==> config.mk <==
export PLATFORM = asap7
export DESIGN_NAME = apb_master_bridge
export DESIGN_NICKNAME = d
export VERILOG_FILES = /design/src/rtl/apb_master_bridge.sv
export SDC_FILE = /design/constraint.sdc
export NUM_CORES = 1
export LEC_CHECK = 0
export ABC_AREA = 1
export BUFFER_PORTS_ARGS = -buffer_cell BUFx2_ASAP7_75t_R
export CAP_MARGIN = 20
export CORE_ASPECT_RATIO = 1.1
export CORE_MARGIN = 2.5
export CORE_UTILIZATION = 54
export CORNER = WC
export DETAILED_ROUTE_END_ITERATION = 10
export PLACE_DENSITY = 0.95
export REMOVE_ABC_BUFFERS = 1
export SYNTH_ARGS = -nofsm -noshare
export SYNTH_HDL_FRONTEND = slang
export SYNTH_SLANG_ARGS = --single-unit
==> constraint.sdc <==
# times in ps, capacitances in fF
create_clock -name i_pclk -period 1090 [get_ports i_pclk]
set_input_delay 0 -clock i_pclk [delete_from_list [all_inputs] [get_ports i_pclk]]
set_output_delay 0 -clock i_pclk [all_outputs]
set_load 10 [all_outputs]
==> src/rtl/apb_master_bridge.sv <==
// rtl/apb_master_bridge.sv - valid/ready command to APB4 requester, one transfer outstanding
// Optional ACCESS-phase timeout enabled by defining APB_TIMEOUT_EN.
module apb_master_bridge #(
    parameter logic [11:0] ADDR_MIN       = 12'h000,
    parameter logic [11:0] ADDR_MAX       = 12'h010,
    parameter int          TIMEOUT_CYCLES = 16
) (
    input  logic        i_pclk,
    input  logic        i_preset,
    input  logic        i_cmd_valid,
    output logic        o_cmd_ready,
    input  logic        i_cmd_write,
    input  logic [11:0] i_cmd_addr,
    input  logic [31:0] i_cmd_wdata,
    input  logic [3:0]  i_cmd_strb,
    output logic        o_rsp_valid,
    output logic [31:0] o_rsp_rdata,
    output logic        o_rsp_err,
    output logic        o_rsp_timeout,
    output logic        o_psel,
    output logic        o_penable,
    output logic        o_pwrite,
    output logic [11:0] o_paddr,
    output logic [3:0]  o_pstrb,
    output logic [31:0] o_pwdata,
    input  logic [31:0] i_prdata,
    input  logic        i_pready,
    input  logic        i_pslverr
);

    typedef enum logic [1:0] {S_IDLE, S_SETUP, S_ACCESS, S_RESP} state_t;

    localparam logic [11:0] ADDR_SPAN = ADDR_MAX - ADDR_MIN;

    state_t      r_state;
    state_t      w_next;
    logic        r_psel;
    logic        r_penable;
    logic        r_pwrite;
    logic [11:0] r_paddr;
    logic [3:0]  r_pstrb;
    logic [31:0] r_pwdata;
    logic        r_rsp_valid;
    logic [31:0] r_rsp_rdata;
    logic        r_rsp_err;

    logic        w_accept;
    logic        w_in_range;
    logic        w_done;
    logic        w_expire;
    logic [11:0] w_offset;

    // Wrapping subtraction folds both range bounds into one unsigned compare.
    assign w_offset    = i_cmd_addr - ADDR_MIN;
    assign w_in_range  = (w_offset <= ADDR_SPAN);
    assign w_accept    = i_cmd_valid && (r_state == S_IDLE);
    assign w_done      = (r_state == S_ACCESS) && i_pready;
    assign o_cmd_ready = (r_state == S_IDLE);

`ifdef APB_TIMEOUT_EN
    localparam logic [7:0] TO_LAST = 8'(TIMEOUT_CYCLES - 1);

    logic [7:0] r_to_cnt;
    logic       r_rsp_timeout;

    // A ready in the limit cycle completes normally, so expiry requires pready low.
    assign w_expire = (r_state == S_ACCESS) && !i_pready && (r_to_cnt == TO_LAST);

    always_ff @(posedge i_pclk) begin
        if (i_preset) begin
            r_to_cnt      <= 8'd0;
            r_rsp_timeout <= 1'b0;
        end else begin
            r_rsp_timeout <= w_expire;
            if (w_accept && w_in_range)
                r_to_cnt <= 8'd0;
            else if ((r_state == S_ACCESS) && !i_pready)
                r_to_cnt <= r_to_cnt + 8'd1;
        end
    end

    assign o_rsp_timeout = r_rsp_timeout;
`else
    assign w_expire      = 1'b0;
    assign o_rsp_timeout = 1'b0;
`endif

    always_comb begin
        w_next = r_state;
        case (r_state)
            S_IDLE:   if (w_accept) w_next = w_in_range ? S_SETUP : S_RESP;
            S_SETUP:  w_next = S_ACCESS;
            S_ACCESS: if (w_done || w_expire) w_next = S_RESP;
            S_RESP:   w_next = S_IDLE;
            default:  w_next = S_IDLE;
        endcase
    end

    always_ff @(posedge i_pclk) begin
        if (i_preset) begin
            r_state     <= S_IDLE;
            r_psel      <= 1'b0;
            r_penable   <= 1'b0;
            r_pwrite    <= 1'b0;
            r_paddr     <= 12'd0;
            r_pstrb     <= 4'd0;
            r_pwdata    <= 32'd0;
            r_rsp_valid <= 1'b0;
            r_rsp_rdata <= 32'd0;
            r_rsp_err   <= 1'b0;
        end else begin
            r_state     <= w_next;
            r_rsp_valid <= 1'b0;
            r_rsp_rdata <= 32'd0;
            r_rsp_err   <= 1'b0;
            case (r_state)
                S_IDLE: begin
                    if (w_accept && w_in_range) begin
                        r_psel   <= 1'b1;
                        r_pwrite <= i_cmd_write;
                        r_paddr  <= i_cmd_addr;
                        r_pstrb  <= i_cmd_write ? i_cmd_strb : 4'd0;
                        r_pwdata <= i_cmd_write ? i_cmd_wdata : 32'd0;
                    end else if (w_accept) begin
                        r_rsp_valid <= 1'b1;
                        r_rsp_err   <= 1'b1;
                    end
                end
                S_SETUP: r_penable <= 1'b1;
                S_ACCESS: begin
                    if (w_done || w_expire) begin
                        r_psel      <= 1'b0;
                        r_penable   <= 1'b0;
                        r_pwrite    <= 1'b0;
                        r_paddr     <= 12'd0;
                        r_pstrb     <= 4'd0;
                        r_pwdata    <= 32'd0;
                        r_rsp_valid <= 1'b1;
                        r_rsp_err   <= w_expire || i_pslverr;
                        r_rsp_rdata <= (w_done && !r_pwrite && !i_pslverr) ? i_prdata : 32'd0;
                    end
                end
                default: ;
            endcase
        end
    end

    assign o_psel      = r_psel;
    assign o_penable   = r_penable;
    assign o_pwrite    = r_pwrite;
    assign o_paddr     = r_paddr;
    assign o_pstrb     = r_pstrb;
    assign o_pwdata    = r_pwdata;
    assign o_rsp_valid = r_rsp_valid;
    assign o_rsp_rdata = r_rsp_rdata;
    assign o_rsp_err   = r_rsp_err;

endmodule

# --- After elaboration in Yosys (flattened, before gate mapping) ---
# Cells that the tools add are included.
word_totals:
  register_bits: 87
  latchBits: 0
  ramBits: 0
  rom_bits: 0
  in_bits: 86
  out_inout_bits: 87
  elab_cells: 61
  mem_count: 0
classes:
  addsub: 0
  n_mul: 0
  n_div: 0
  order_cmp: 1
  eq_ne: 6
  n_shift: 0
  n_mux: 27
  bitwise: 3
  reduce_logical: 14
ops:
  columns: ["operator", "n"]
  rows:
  - ["32-bit two-way mux", 3]
  - ["32-bit one-hot mux with 2 select lines", 1]
  - ["12-bit two-way mux", 2]
  - ["12-bit one-hot mux with 2 select lines", 1]
  - ["12-bit by 5-bit <= comparator with 1-bit output, second input constant", 1]
  - ["4-bit two-way mux", 3]
  - ["1-bit one-hot mux with 2 select lines", 5]
  - ["2-bit one-hot mux with 4 select lines", 1]
  - ["4-bit one-hot mux with 2 select lines", 1]
  - ["1-bit two-way mux", 7]
  - ["2-bit two-way mux", 3]
  - ["1-bit logical AND", 5]
  - ["2-bit equality test, second input constant", 2]
  - ["2-bit by 1-bit inequality test with 1-bit output, second input constant", 2]
  - ["2-bit AND reduction", 2]
  - ["2-bit nonzero test", 2]
  - ["4-bit OR reduction", 1]
  - ["1-bit NOT", 3]
  - ["3-bit AND reduction", 1]
  - ["2-bit by 1-bit equality test with 1-bit output, second input constant", 1]
  - ["1-bit logical NOT", 2]
  - ["2-bit logical NOT", 1]
  - ["2-bit inequality test, second input constant", 1]

# --- Logic depth before layout (Yosys ltp) ---
# Gate-level depths: netlist of the first run.
logic_depth:
  depth_word: 6
  depth_mapped: 8
  mapped_depth_nobuf: 7

# --- Least setup slack after synthesis of the first run ---
# Ideal clock, no wire load.
synth_timing:
  path_type: "flip-flop to flip-flop"
  from: "register r_state[1]"
  to: "register r_pstrb[0] (netlist: o_pstrb[0])"
  setup_ps: 30.0
  arrival_time_ps: 356.8
  t_required_ps: 1060.0
  slack_ps: 703.2
  stages_incl_launch_ff: 8
  synth_period_minus_slack_ps: 386.8
  path_cell_list: "DFFHQNx1 > AND3x1 > BUFx6f > INVx2 > OAI21x1 > BUFx6f > OAI21x1 > NOR2x2"
synth_between:
  elab_chain_cells: 5
  word_cells_on_any_way: 10
  classes_between: "eq/ne: 3; mux: 1; reduce/logical: 6"
synth_lines:
  columns: ["item", "line_no", "rtl"]
  rows:
  - ["start, declared", "35", "state_t r_state;"]
  - ["start signal, assigned", "112", "r_state <= w_next;"]
  - ["2-bit logical NOT", "56, 116", null]
  - ["1-bit logical AND", "56", "assign w_accept = i_cmd_valid && (r_state == S_IDLE);"]
  - ["1-bit logical AND", "118", "if (w_accept && w_in_range) begin"]
  - ["2-bit by 1-bit inequality test with 1-bit output (no line)", null, null]
  - ["3-bit AND reduction (no line)", null, null]
  - ["end signal, assigned", "122", "r_pstrb <= i_cmd_write ? i_cmd_strb : 4'd0;"]
  - ["end, declared", "41", "logic [3:0] r_pstrb;"]
# Parallel ways exist; a longest one is shown, timed or not.
# A chain may end at the register's enable or synchronous reset.

# --- Worst setup path after layout of the first run ---
layout_timing:
  from: "register r_state[0]"
  to: "register r_pwdata[2] (netlist: o_pwdata[2])"
layout_between:
  elab_chain_cells: 5
  word_cells_on_any_way: 10
  classes_between: "eq/ne: 3; mux: 1; reduce/logical: 6"
layout_lines:
  columns: ["item", "line_no", "rtl"]
  rows:
  - ["2-bit logical NOT", "56, 116", null]
  - ["1-bit logical AND", "56", null]
  - ["1-bit logical AND", "118", null]
  - ["2-bit by 1-bit inequality test with 1-bit output (no line)", null, null]
  - ["3-bit AND reduction (no line)", null, null]
  - ["end signal, assigned", "123", "r_pwdata <= i_cmd_write ? i_cmd_wdata : 32'd0;"]
  - ["end, declared", "42", "logic [31:0] r_pwdata;"]
# Parallel ways exist; a longest one is shown, timed or not.

==> results of run 1 <==
## kinds of logic (layout without fill, tap and decap cells)
group	count (synthesis)	count (layout)	share of synthesized area
other	1	1	0.000788
and+or+nand+nor	108	108	0.219
DFF	87	87	0.457
AOI/OAI and AO/OA	89	89	0.204
buffers and inverters	123	575	0.119
## tightest hold or removal path: stages
cell and delay (ps):
BUFx2 26, OA211x2 48, OA21x2 26, BUFx2 26
## cell type report
cell class	instances	share of cell area
timing repair buffer	466	0.374
tap	76	0.0244
tie	1	0.000481
sequential	87	0.279
multi-input combinational	197	0.258
clock inverter	4	0.00465
inverter	94	0.0457
clock buffer	11	0.0143
## cell usage after synthesis
library cell  number
BUFx6f             4
OA21x2             4
BUFx3              1
NOR2x1            11
NAND3x1           11
NOR2x2            30
AOI21x1            8
BUFx2             21
AND2x2            35
OR2x2              3
OA211x2            1
OR3x1              2
AND3x1             2
DFFHQNx1          87
TIELOx1            1
OAI21x1           38
AND4x1             7
INVx1             93
NAND2x1            6
NAND2x2            1
AO21x1             2
BUFx4              3
INVx2              1
AOI22x1           36
## through the flow
stage | cells | power, mW | worst slack, ps | util
floorplan | 379 | 0.115 | 100 | -
global placement | 632 | 0.124 | 542 | 0.692
detailed placement | 632 | 0.124 | 529 | 0.692
CTS | 779 | 0.172 | 473 | 0.807
global route | 936 | 0.188 | 422 | 0.923
finish | 936 | 0.184 | 435 | 0.923
## state kept, by name, indices dropped and copies added, names as in the netlist
name	cells
o_pwrite	1
o_pwdata	32
o_rsp_valid	1
o_penable	1
o_rsp_rdata	32
o_paddr	12
r_state	2
o_pstrb	4
o_psel	1
o_rsp_err	1
## report_power, final
part | total, mW | internal, mW | leakage [nW] | switching, mW
logic | 0.0561 | 0.0223 | 1090 | 0.0328
registers | 0.0806 | 0.0790 | 226 | 0.00133
clock network | 0.0476 | 0.0190 | 30.1 | 0.0285
## worst paths after layout
kind,from,endpoint,cells after the start
hold reg to reg,o_paddr[6],o_paddr[6],2
setup reg to reg,r_state[0],o_pwdata[2],7
setup / recovery,r_state[0],o_pwdata[2],7
hold / removal,i_pready,r_state[0],4
## per-layer routing
layer | vias up | share of wire
M3 | 567 | 0.49
M7 | - | 0
M5 | 0 | 0.049
M1 | 2152 | -
M2 | 2941 | 0.28
M6 | 0 | 0
M4 | 90 | 0.18
==> reports/results.ini, run 1 <==
[worst_setup_path]
end_kind = register
cp_num_buf_inv = 3
setup.worst_path.class = register to register
critical_path.top_delay_family = simple AND/OR/NAND/NOR gates
crit_fanout = 42
regToRegSetupSlack_ps = 435
start_kind = register
slowest_stage = BUFx3
crit_arrival_ps = 742
path_cells = AND3x1 > NAND3x1 > BUFx3 > AOI22x1 > BUFx2 > NOR2x1 > BUFx2
cp.required_ps = 1177
cpPeakStageDelay_ps = 148
crit_top_cell = BUFx2

[cts]
insertion_delay_ps = 106
cts_made_buffers = 9
cts-root-buf = BUFx2
cts_setup_buffers = 0
cts_resized = 0
ctsHoldBuffers = 132
cts_tree = built
clkTransAtPathRegs_ps = 70
cts_htree_levels = 3
cts.path.max_buffers = 2
cts.sinks = 87

[timing]
tightestPinTransition_ps = 246
finClkSkew_ps = 8.86
whs_ps = -13.9
rsz0062_at_grt = no
min_period_over_period = 0.601
hold_viol = 19
finalSetupViolCount = 0
slew_headroom = 0.231
tns_ps = 0
min_period_ps = 655
fmax_mhz = 1530
maxSlewViolCount = 0

[die]
start_util = 0.563
dieWidth_um = 14.7
rows = 38
core_area_um2 = 98.6
die-area_um2 = 229
fp.dieH_um = 15.6
pin_count = 173

[outcome]
violations = hold timing
run_status = finished with violations

[final_layout]
ff_latch_area_um2 = 25.4
antenna_cells = 0
fill_cells = 259
syn_to_final_growth_pct = 63.9
drive_gt1_frac = 0.648
layout_commonest_cell = BUFx2
final_area_um2 = 91.0
layout_common_cells = BUFx2 (473), INVx1 (92), DFFHQNx1 (87)
nNetsFinal = 942
multi_input_area_um2 = 23.5

[placement]
routabilityCongestion = 0.531
port_buffers = 171
dpl.hpwl_um = 1170
placed_area_um2 = 68.2

[synthesis]
synth_cell_types = 24
ys_seq_elements = 87
syn_area_um2 = 55.5
netlist_instances = 408
synth-seq-area-share = 0.457
synth_area_leaders = DFFHQNx1 (46%), AOI22x1 (9.5%), OAI21x1 (8.0%)
ys_warn_count = 1
yosys.area.top_type = DFFHQNx1
yosysTopAreaCellShare = 0.457
avgSynthCellArea_um2 = 0.136

[grt]
use_m4 = 0.0878
grt_max_degree = 54
grt-ovfl-total = 0
grt_pass1_vias = 4848
use_m3 = 0.173
grtUsageTotal = 0.0916
grt_first_pass_wirelength_um = 2630
busiest_layer = M3
grtUsagem2 = 0.154

[drt]
wl_per_cell_um = 2.38
drtPass1Iterations = 4
wirelength_um = 2230
drt_iter0_drc = 100
vias_per_cell = 6.14
wl_m3_um = 1090
vias = 5750
drt-m2-wl_um = 620
ant_nets = 0
wl_m4_um = 411
route.detailed.drc = 0

[power_and_ir_drop]
max-vdd-ir-drop_mv = 1.06
power.leakage_nw = 1350
p_per_area_mw_per_mm2 = 2030

[run]
max_cap_violations = 0

[worst_hold_path]
hold_path_class = input pin to register

(Power assumes the default switching activity.)
==> inputs of run 2 (changes only) <==
--- a/config.mk
+++ b/config.mk
@@ -5,15 +5,15 @@
 export SDC_FILE = /design/constraint.sdc
 export NUM_CORES = 1
 export LEC_CHECK = 0
-export ABC_AREA = 1
+export ABC_AREA = 0
 export BUFFER_PORTS_ARGS = -buffer_cell BUFx2_ASAP7_75t_R
 export CAP_MARGIN = 20
 export CORE_ASPECT_RATIO = 1.1
 export CORE_MARGIN = 2.5
-export CORE_UTILIZATION = 54
+export CORE_UTILIZATION = 47
 export CORNER = WC
 export DETAILED_ROUTE_END_ITERATION = 10
-export PLACE_DENSITY = 0.95
+export PLACE_DENSITY = 0.9
 export REMOVE_ABC_BUFFERS = 1
 export SYNTH_ARGS = -nofsm -noshare
 export SYNTH_HDL_FRONTEND = slang
==> constraint.sdc (replaced) <==
# times in ps, capacitances in fF
create_clock -name i_pclk -period 680 [get_ports i_pclk]
set_input_delay 0 -clock i_pclk [delete_from_list [all_inputs] [get_ports i_pclk]]
set_output_delay 0 -clock i_pclk [all_outputs]
set_load 10 [all_outputs]
==> run 2 against run 1 <==
The run still ends with hold timing unresolved; largest cell class unchanged; worst setup slack lost 300 ps; critical path depth shrank 1; final cell count shrank 13%; die area shrank 5.5%; core utilization shrank 7.7 points; non-clock buffer count shrank 43; fmax grew 21%; design area shrank 15%; flip-flop and latch count is the same; clock power grew 72%; combinational power shrank 35%; largest power group unchanged.
==> reports/results.ini, run 2 <==
[worst_setup_path]
end_kind = register
rr_endpoint = o_pwdata[27]
regToRegStartpoint = r_state[1]
crit_arrival_ps = 626
regToRegSetupSlack_ps = 138
r2r_cells = 6
start_kind = register
setup.worst_path.class = register to register
cp.required_ps = 764
crit_fanout = 43

[synthesis]
synth_most_common_cell = INVx1
async_flop_share = 0
synthTopCellsByCount = INVx1 (89), DFFHQNx1 (87), AND2x2 (44)
syn_area_um2 = 44.4
synthFlopType = DFFHQNx1
ys_warn_count = 1
avgSynthCellArea_um2 = 0.141
synth-seq-area-share = 0.572
netlist_instances = 315
yosys.area.top_type = DFFHQNx1
ys_seq_elements = 87
synth_area_leaders = DFFHQNx1 (57%), AO22x2 (11%), INVx1 (8.8%)
yosysTopAreaCellShare = 0.572
synth_cell_types = 23

[outcome]
run_status = finished with violations
violations = hold timing

[timing]
whs_ps = -6.69
fin_ws_ps = 138
fmax_mhz = 1850
tightestPinTransition_ps = 222
slew_headroom = 0.307
rsz0062_at_grt = no
finClkSkew_ps = 11.2
min_period_over_period = 0.797
hold_viol = 38
min_period_ps = 542
maxSlewViolCount = 0
tns_ps = 0
finalSetupViolCount = 0

[placement]
routabilityCongestion = 0.531
port_buffers = 171
dpl.cell_count = 546
placed_area_um2 = 57.4
dpl.hpwl_um = 1030
dp_slack_ps = 189

[drt]
wirelength_um = 1930
wl_per_cell_um = 2.38
drtPass1Iterations = 4
ant_nets = 0
drt_iter0_drc = 106
route.detailed.drc = 0
vias_per_cell = 5.89
vias = 4778

[final_layout]
final_area_um2 = 77.6
layout_common_cells = BUFx2 (432), INVx1 (89), DFFHQNx1 (87)
fill_cells = 337
nNetsFinal = 819
finalNonFillerCells = 811
drive_gt1_frac = 0.707
syn_to_final_growth_pct = 74.8
layout_commonest_cell = BUFx2
antenna_cells = 0
fin_util = 0.846

[run]
max_cap_violations = 0

[worst_hold_path]
holdCritStartpoint = i_prdata[19]
min_to = o_rsp_rdata[19]
hold_path_class = input pin to register
whs_path_depth = 5

[grt]
grt-ovfl-total = 0
grt_pass1_vias = 3867
grt_first_pass_wirelength_um = 2150
grt_max_degree = 44
grtUsageTotal = 0.0792

[die]
pin_count = 173
rows = 37
fp.dieH_um = 15.2
die-area_um2 = 217
start_util = 0.484
core_area_um2 = 91.7
dieWidth_um = 14.3

[power_and_ir_drop]
p_seq_frac = 0.507
p_sw_frac = 0.259
p_switching_mw = 0.0620
clkPwrFrac = 0.342
power.leakage_nw = 1170
p_per_area_mw_per_mm2 = 3090
finalPower_mw = 0.240
max-vdd-ir-drop_mv = 1.75
combPwrFrac = 0.151
p_int_mw = 0.176

[cts]
cts_tree = built
cts.path.max_buffers = 2
cts_resized = 0
cts-root-buf = BUFx2
cts.sinks = 87
cts_setup_buffers = 0
ctsHoldBuffers = 114
insertion_delay_ps = 103
cts_htree_levels = 3
cts_made_buffers = 9
clkTransAtPathRegs_ps = 80

run 2: changes by cell type after synthesis, sizes merged, moves of 6 or more:
cell / delta
AO22: +36
NAND3: -11
OAI21: -37
NOR2: -33
AO21: +7
AOI21: -6
AND2: +10
BUF: -13
AOI22: -36
run 2: logic make-up (layout without fill, tap and decap cells):
| kind of cell | Yosys count | in the layout | synth area share |
|---|---|---|---|
| buf+inv | 105 | 527 | 0.126 |
| other cells | 1 | 1 | 0.000986 |
| simple gates | 69 | 69 | 0.145 |
| compound gates | 53 | 53 | 0.156 |
| flops | 87 | 87 | 0.572 |
run 2: final cells by class:
type                       count  area (um2)  share of cell area
sequential                    87        25.4               0.327
clock buffer                  11        1.53              0.0197
inverter                      89        3.89              0.0502
tie                            1      0.0437            0.000564
tap                           74        2.16              0.0278
multi-input combinational    122        13.4               0.172
timing repair buffer         423        30.8               0.397
clock inverter                 4       0.394             0.00507
run 2: worst max-delay path by stage:
stage	slack [ps]	endpoint	cells after the start	startpoint
5_1_grt	123	o_pwdata[27]	6	r_state[1]
4_1_cts	154	o_pwdata[2]	6	r_state[0]
3_3_place_gp	200	o_pwdata[6]	5	r_state[0]
3_5_place_dp	189	o_pwdata[6]	5	r_state[0]
2_1_floorplan	177	o_pstrb[0]	4	r_state[0]
6_report	138	o_pwdata[27]	6	r_state[1]
run 2: power groups by stage:
stage | Combinational (mW) | Sequential (mW) | Clock, mW
global route | 0.0373 | 0.122 | 0.0845
finish | 0.0362 | 0.121 | 0.0821
floorplan | 0.0110 | 0.126 | 0
CTS | 0.0267 | 0.121 | 0.0785
global placement | 0.0201 | 0.126 | 0
detailed placement | 0.0204 | 0.126 | 0
run 2: layer usage:
| metal | vias to the layer above | GRT usage | routed length (um) |
|---|---|---|---|
| M1 | 1791 | - | - |
| M2 | 2448 | 0.132 | 526 |
| M3 | 425 | 0.154 | 954 |
| M4 | 114 | 0.0604 | 285 |
| M5 | 0 | 0.0446 | 165 |
| M6 | 0 | 0 | 0 |
| M7 | - | 0 | 0 |
run 2: critical path, stage by stage, from the launching register on:
cell and delay, ps:
DFFHQNx1 118, INVx1 48, AO21x1 87, AOI21x1 34
BUFx2 118, AO22x2 76, BUFx2 30
==> inputs of run 3 (changes only) <==
==> constraint.sdc (replaced) <==
# times in ps, capacitances in fF
create_clock -name i_pclk -period 558 [get_ports i_pclk]
set_input_delay 0 -clock i_pclk [delete_from_list [all_inputs] [get_ports i_pclk]]
set_output_delay 0 -clock i_pclk [all_outputs]
set_load 10 [all_outputs]
==> run 3 against run 2 <==
Flip-flop and latch count is the same; non-clock buffer count grew 1; first-iteration DRC count shrank 0.94%; critical path depth is the same; register-to-register slack lost 85 ps; worst hold slack lost 5.3 ps; the run still ends with hold timing unresolved.
==> reports/results.ini, run 3 (synthesis results as in run 2) <==
[drt]
wl_per_cell_um = 2.29
route.detailed.drc = 0
wirelength_um = 1860
vias_per_cell = 5.86
drtPass1Iterations = 4
ant_nets = 0
vias = 4762
drt_iter0_drc = 105

[grt]
grt_first_pass_wirelength_um = 2110
grt_pass1_vias = 3914
grtUsageTotal = 0.0778
grt-ovfl-total = 0
grt_max_degree = 44

[worst_setup_path]
cpPeakStageDelay_ps = 129
crit_fanout = 43
end_kind = register
setup.worst_path.class = register to register
crit_arrival_ps = 589
cp.required_ps = 642
slowest_stage = DFFHQNx1
path_cells = AND2x4 > AO21x1 > AOI21x1 > BUFx3 > AO22x2 > BUFx2
start_kind = register

[final_layout]
nNetsFinal = 820
drive_gt1_frac = 0.707
syn_to_final_growth_pct = 75.8
fin_util = 0.851
layout_common_cells = BUFx2 (432), INVx1 (89), DFFHQNx1 (87)
antenna_cells = 0
layout_commonest_cell = BUFx2

[timing]
fin_ws_ps = 53.1
hold_viol = 44
tns_ps = 0
slew_headroom = 0.389
finalSetupViolCount = 0
fmax_mhz = 1980
rsz0062_at_grt = no
min_period_over_period = 0.905
tightestPinTransition_ps = 196
maxSlewViolCount = 0
min_period_ps = 505
finClkSkew_ps = 12.7
whs_ps = -12.0

[worst_hold_path]
hold_path_class = input pin to register

[placement]
dpl.hpwl_um = 1020
routabilityCongestion = 0.534
dp_slack_ps = 107
port_buffers = 171

[cts]
cts.path.max_buffers = 2
cts_resized = 0
cts_made_buffers = 9
cts_tree = built
clkTransAtPathRegs_ps = 76
insertion_delay_ps = 104
cts.sinks = 87
cts-root-buf = BUFx2
cts_setup_buffers = 0
cts_htree_levels = 3

[outcome]
violations = hold timing
run_status = finished with violations

[die]
dieWidth_um = 14.3
rows = 37
start_util = 0.484
core_area_um2 = 91.7
die-area_um2 = 217
pin_count = 173
fp.dieH_um = 15.2

[power_and_ir_drop]
finalPower_mw = 0.304
p_per_area_mw_per_mm2 = 3900
power.leakage_nw = 1180
max-vdd-ir-drop_mv = 2.20

[run]
max_cap_violations = 0

==> run 3: cell types whose count changed in the layout (fill, tap and decap cells not counted), sizes merged <==
cell and change:
INV -1, BUF +2
==> run 3: repair_timing <==
item                       4_1_cts  5_1_grt
hold endpoints to repair        80       79
hold buffers                   114      136
setup endpoints to repair        0        0
==> run 3: worst paths after layout <==
path / start / end / slack [ps] / depth (start not counted)
worst min-delay path: i_prdata[17] / o_rsp_rdata[17] / -12 / 5
worst max register to register: r_state[0] / o_pwdata[5] / 53 / 6
worst max-delay path: r_state[0] / o_pwdata[5] / 53 / 6
worst min register to register: o_paddr[11] / o_paddr[11] / 96 / 2
==> run 3: cell type report <==
class	instances	area, um2
tap	74	2.16
clock inverter	3	0.306
multi-input combinational	122	13.4
timing repair buffer	424	30.9
inverter	89	3.89
tie	1	0.0437
clock buffer	12	1.97
sequential	87	25.4
fill	294	13.7
==> run 3: layer usage <==
metal	vias to the layer above	global-route usage	wire length (um)
M4	107	0.0636	268
M2	2434	0.126	528
M6	4	0	0
M5	4	0.0505	155
M1	1793	-	-
M7	-	0	5
M3	420	0.146	898
==> run 3: report_power, final <==
group	leakage, nW	internal [mW]	switching [mW]
Clock	43.5	0.0580	0.0548
Combinational	916	0.0235	0.0192
Sequential	220	0.147	0.00103
==> run 3: critical path: cells and delay by family, from the launching register on <==
| family | cells | cell delay, ps |
|---|---|---|
| compound gates | 3 | 173 |
| simple gates | 1 | 52 |
| flops | 1 | 129 |
| buf+inv | 2 | 115 |
==> run 3: stage by stage <==
step	cell area, um2	instances	hold WS (ps)
after floorplan	42.7	299	-8.68
after global placement	57.5	547	23.5
after detailed placement	57.5	547	23.9
after CTS	68.1	676	-83.8
after global routing	78.0	812	-16.3
final	78.0	812	-12.0
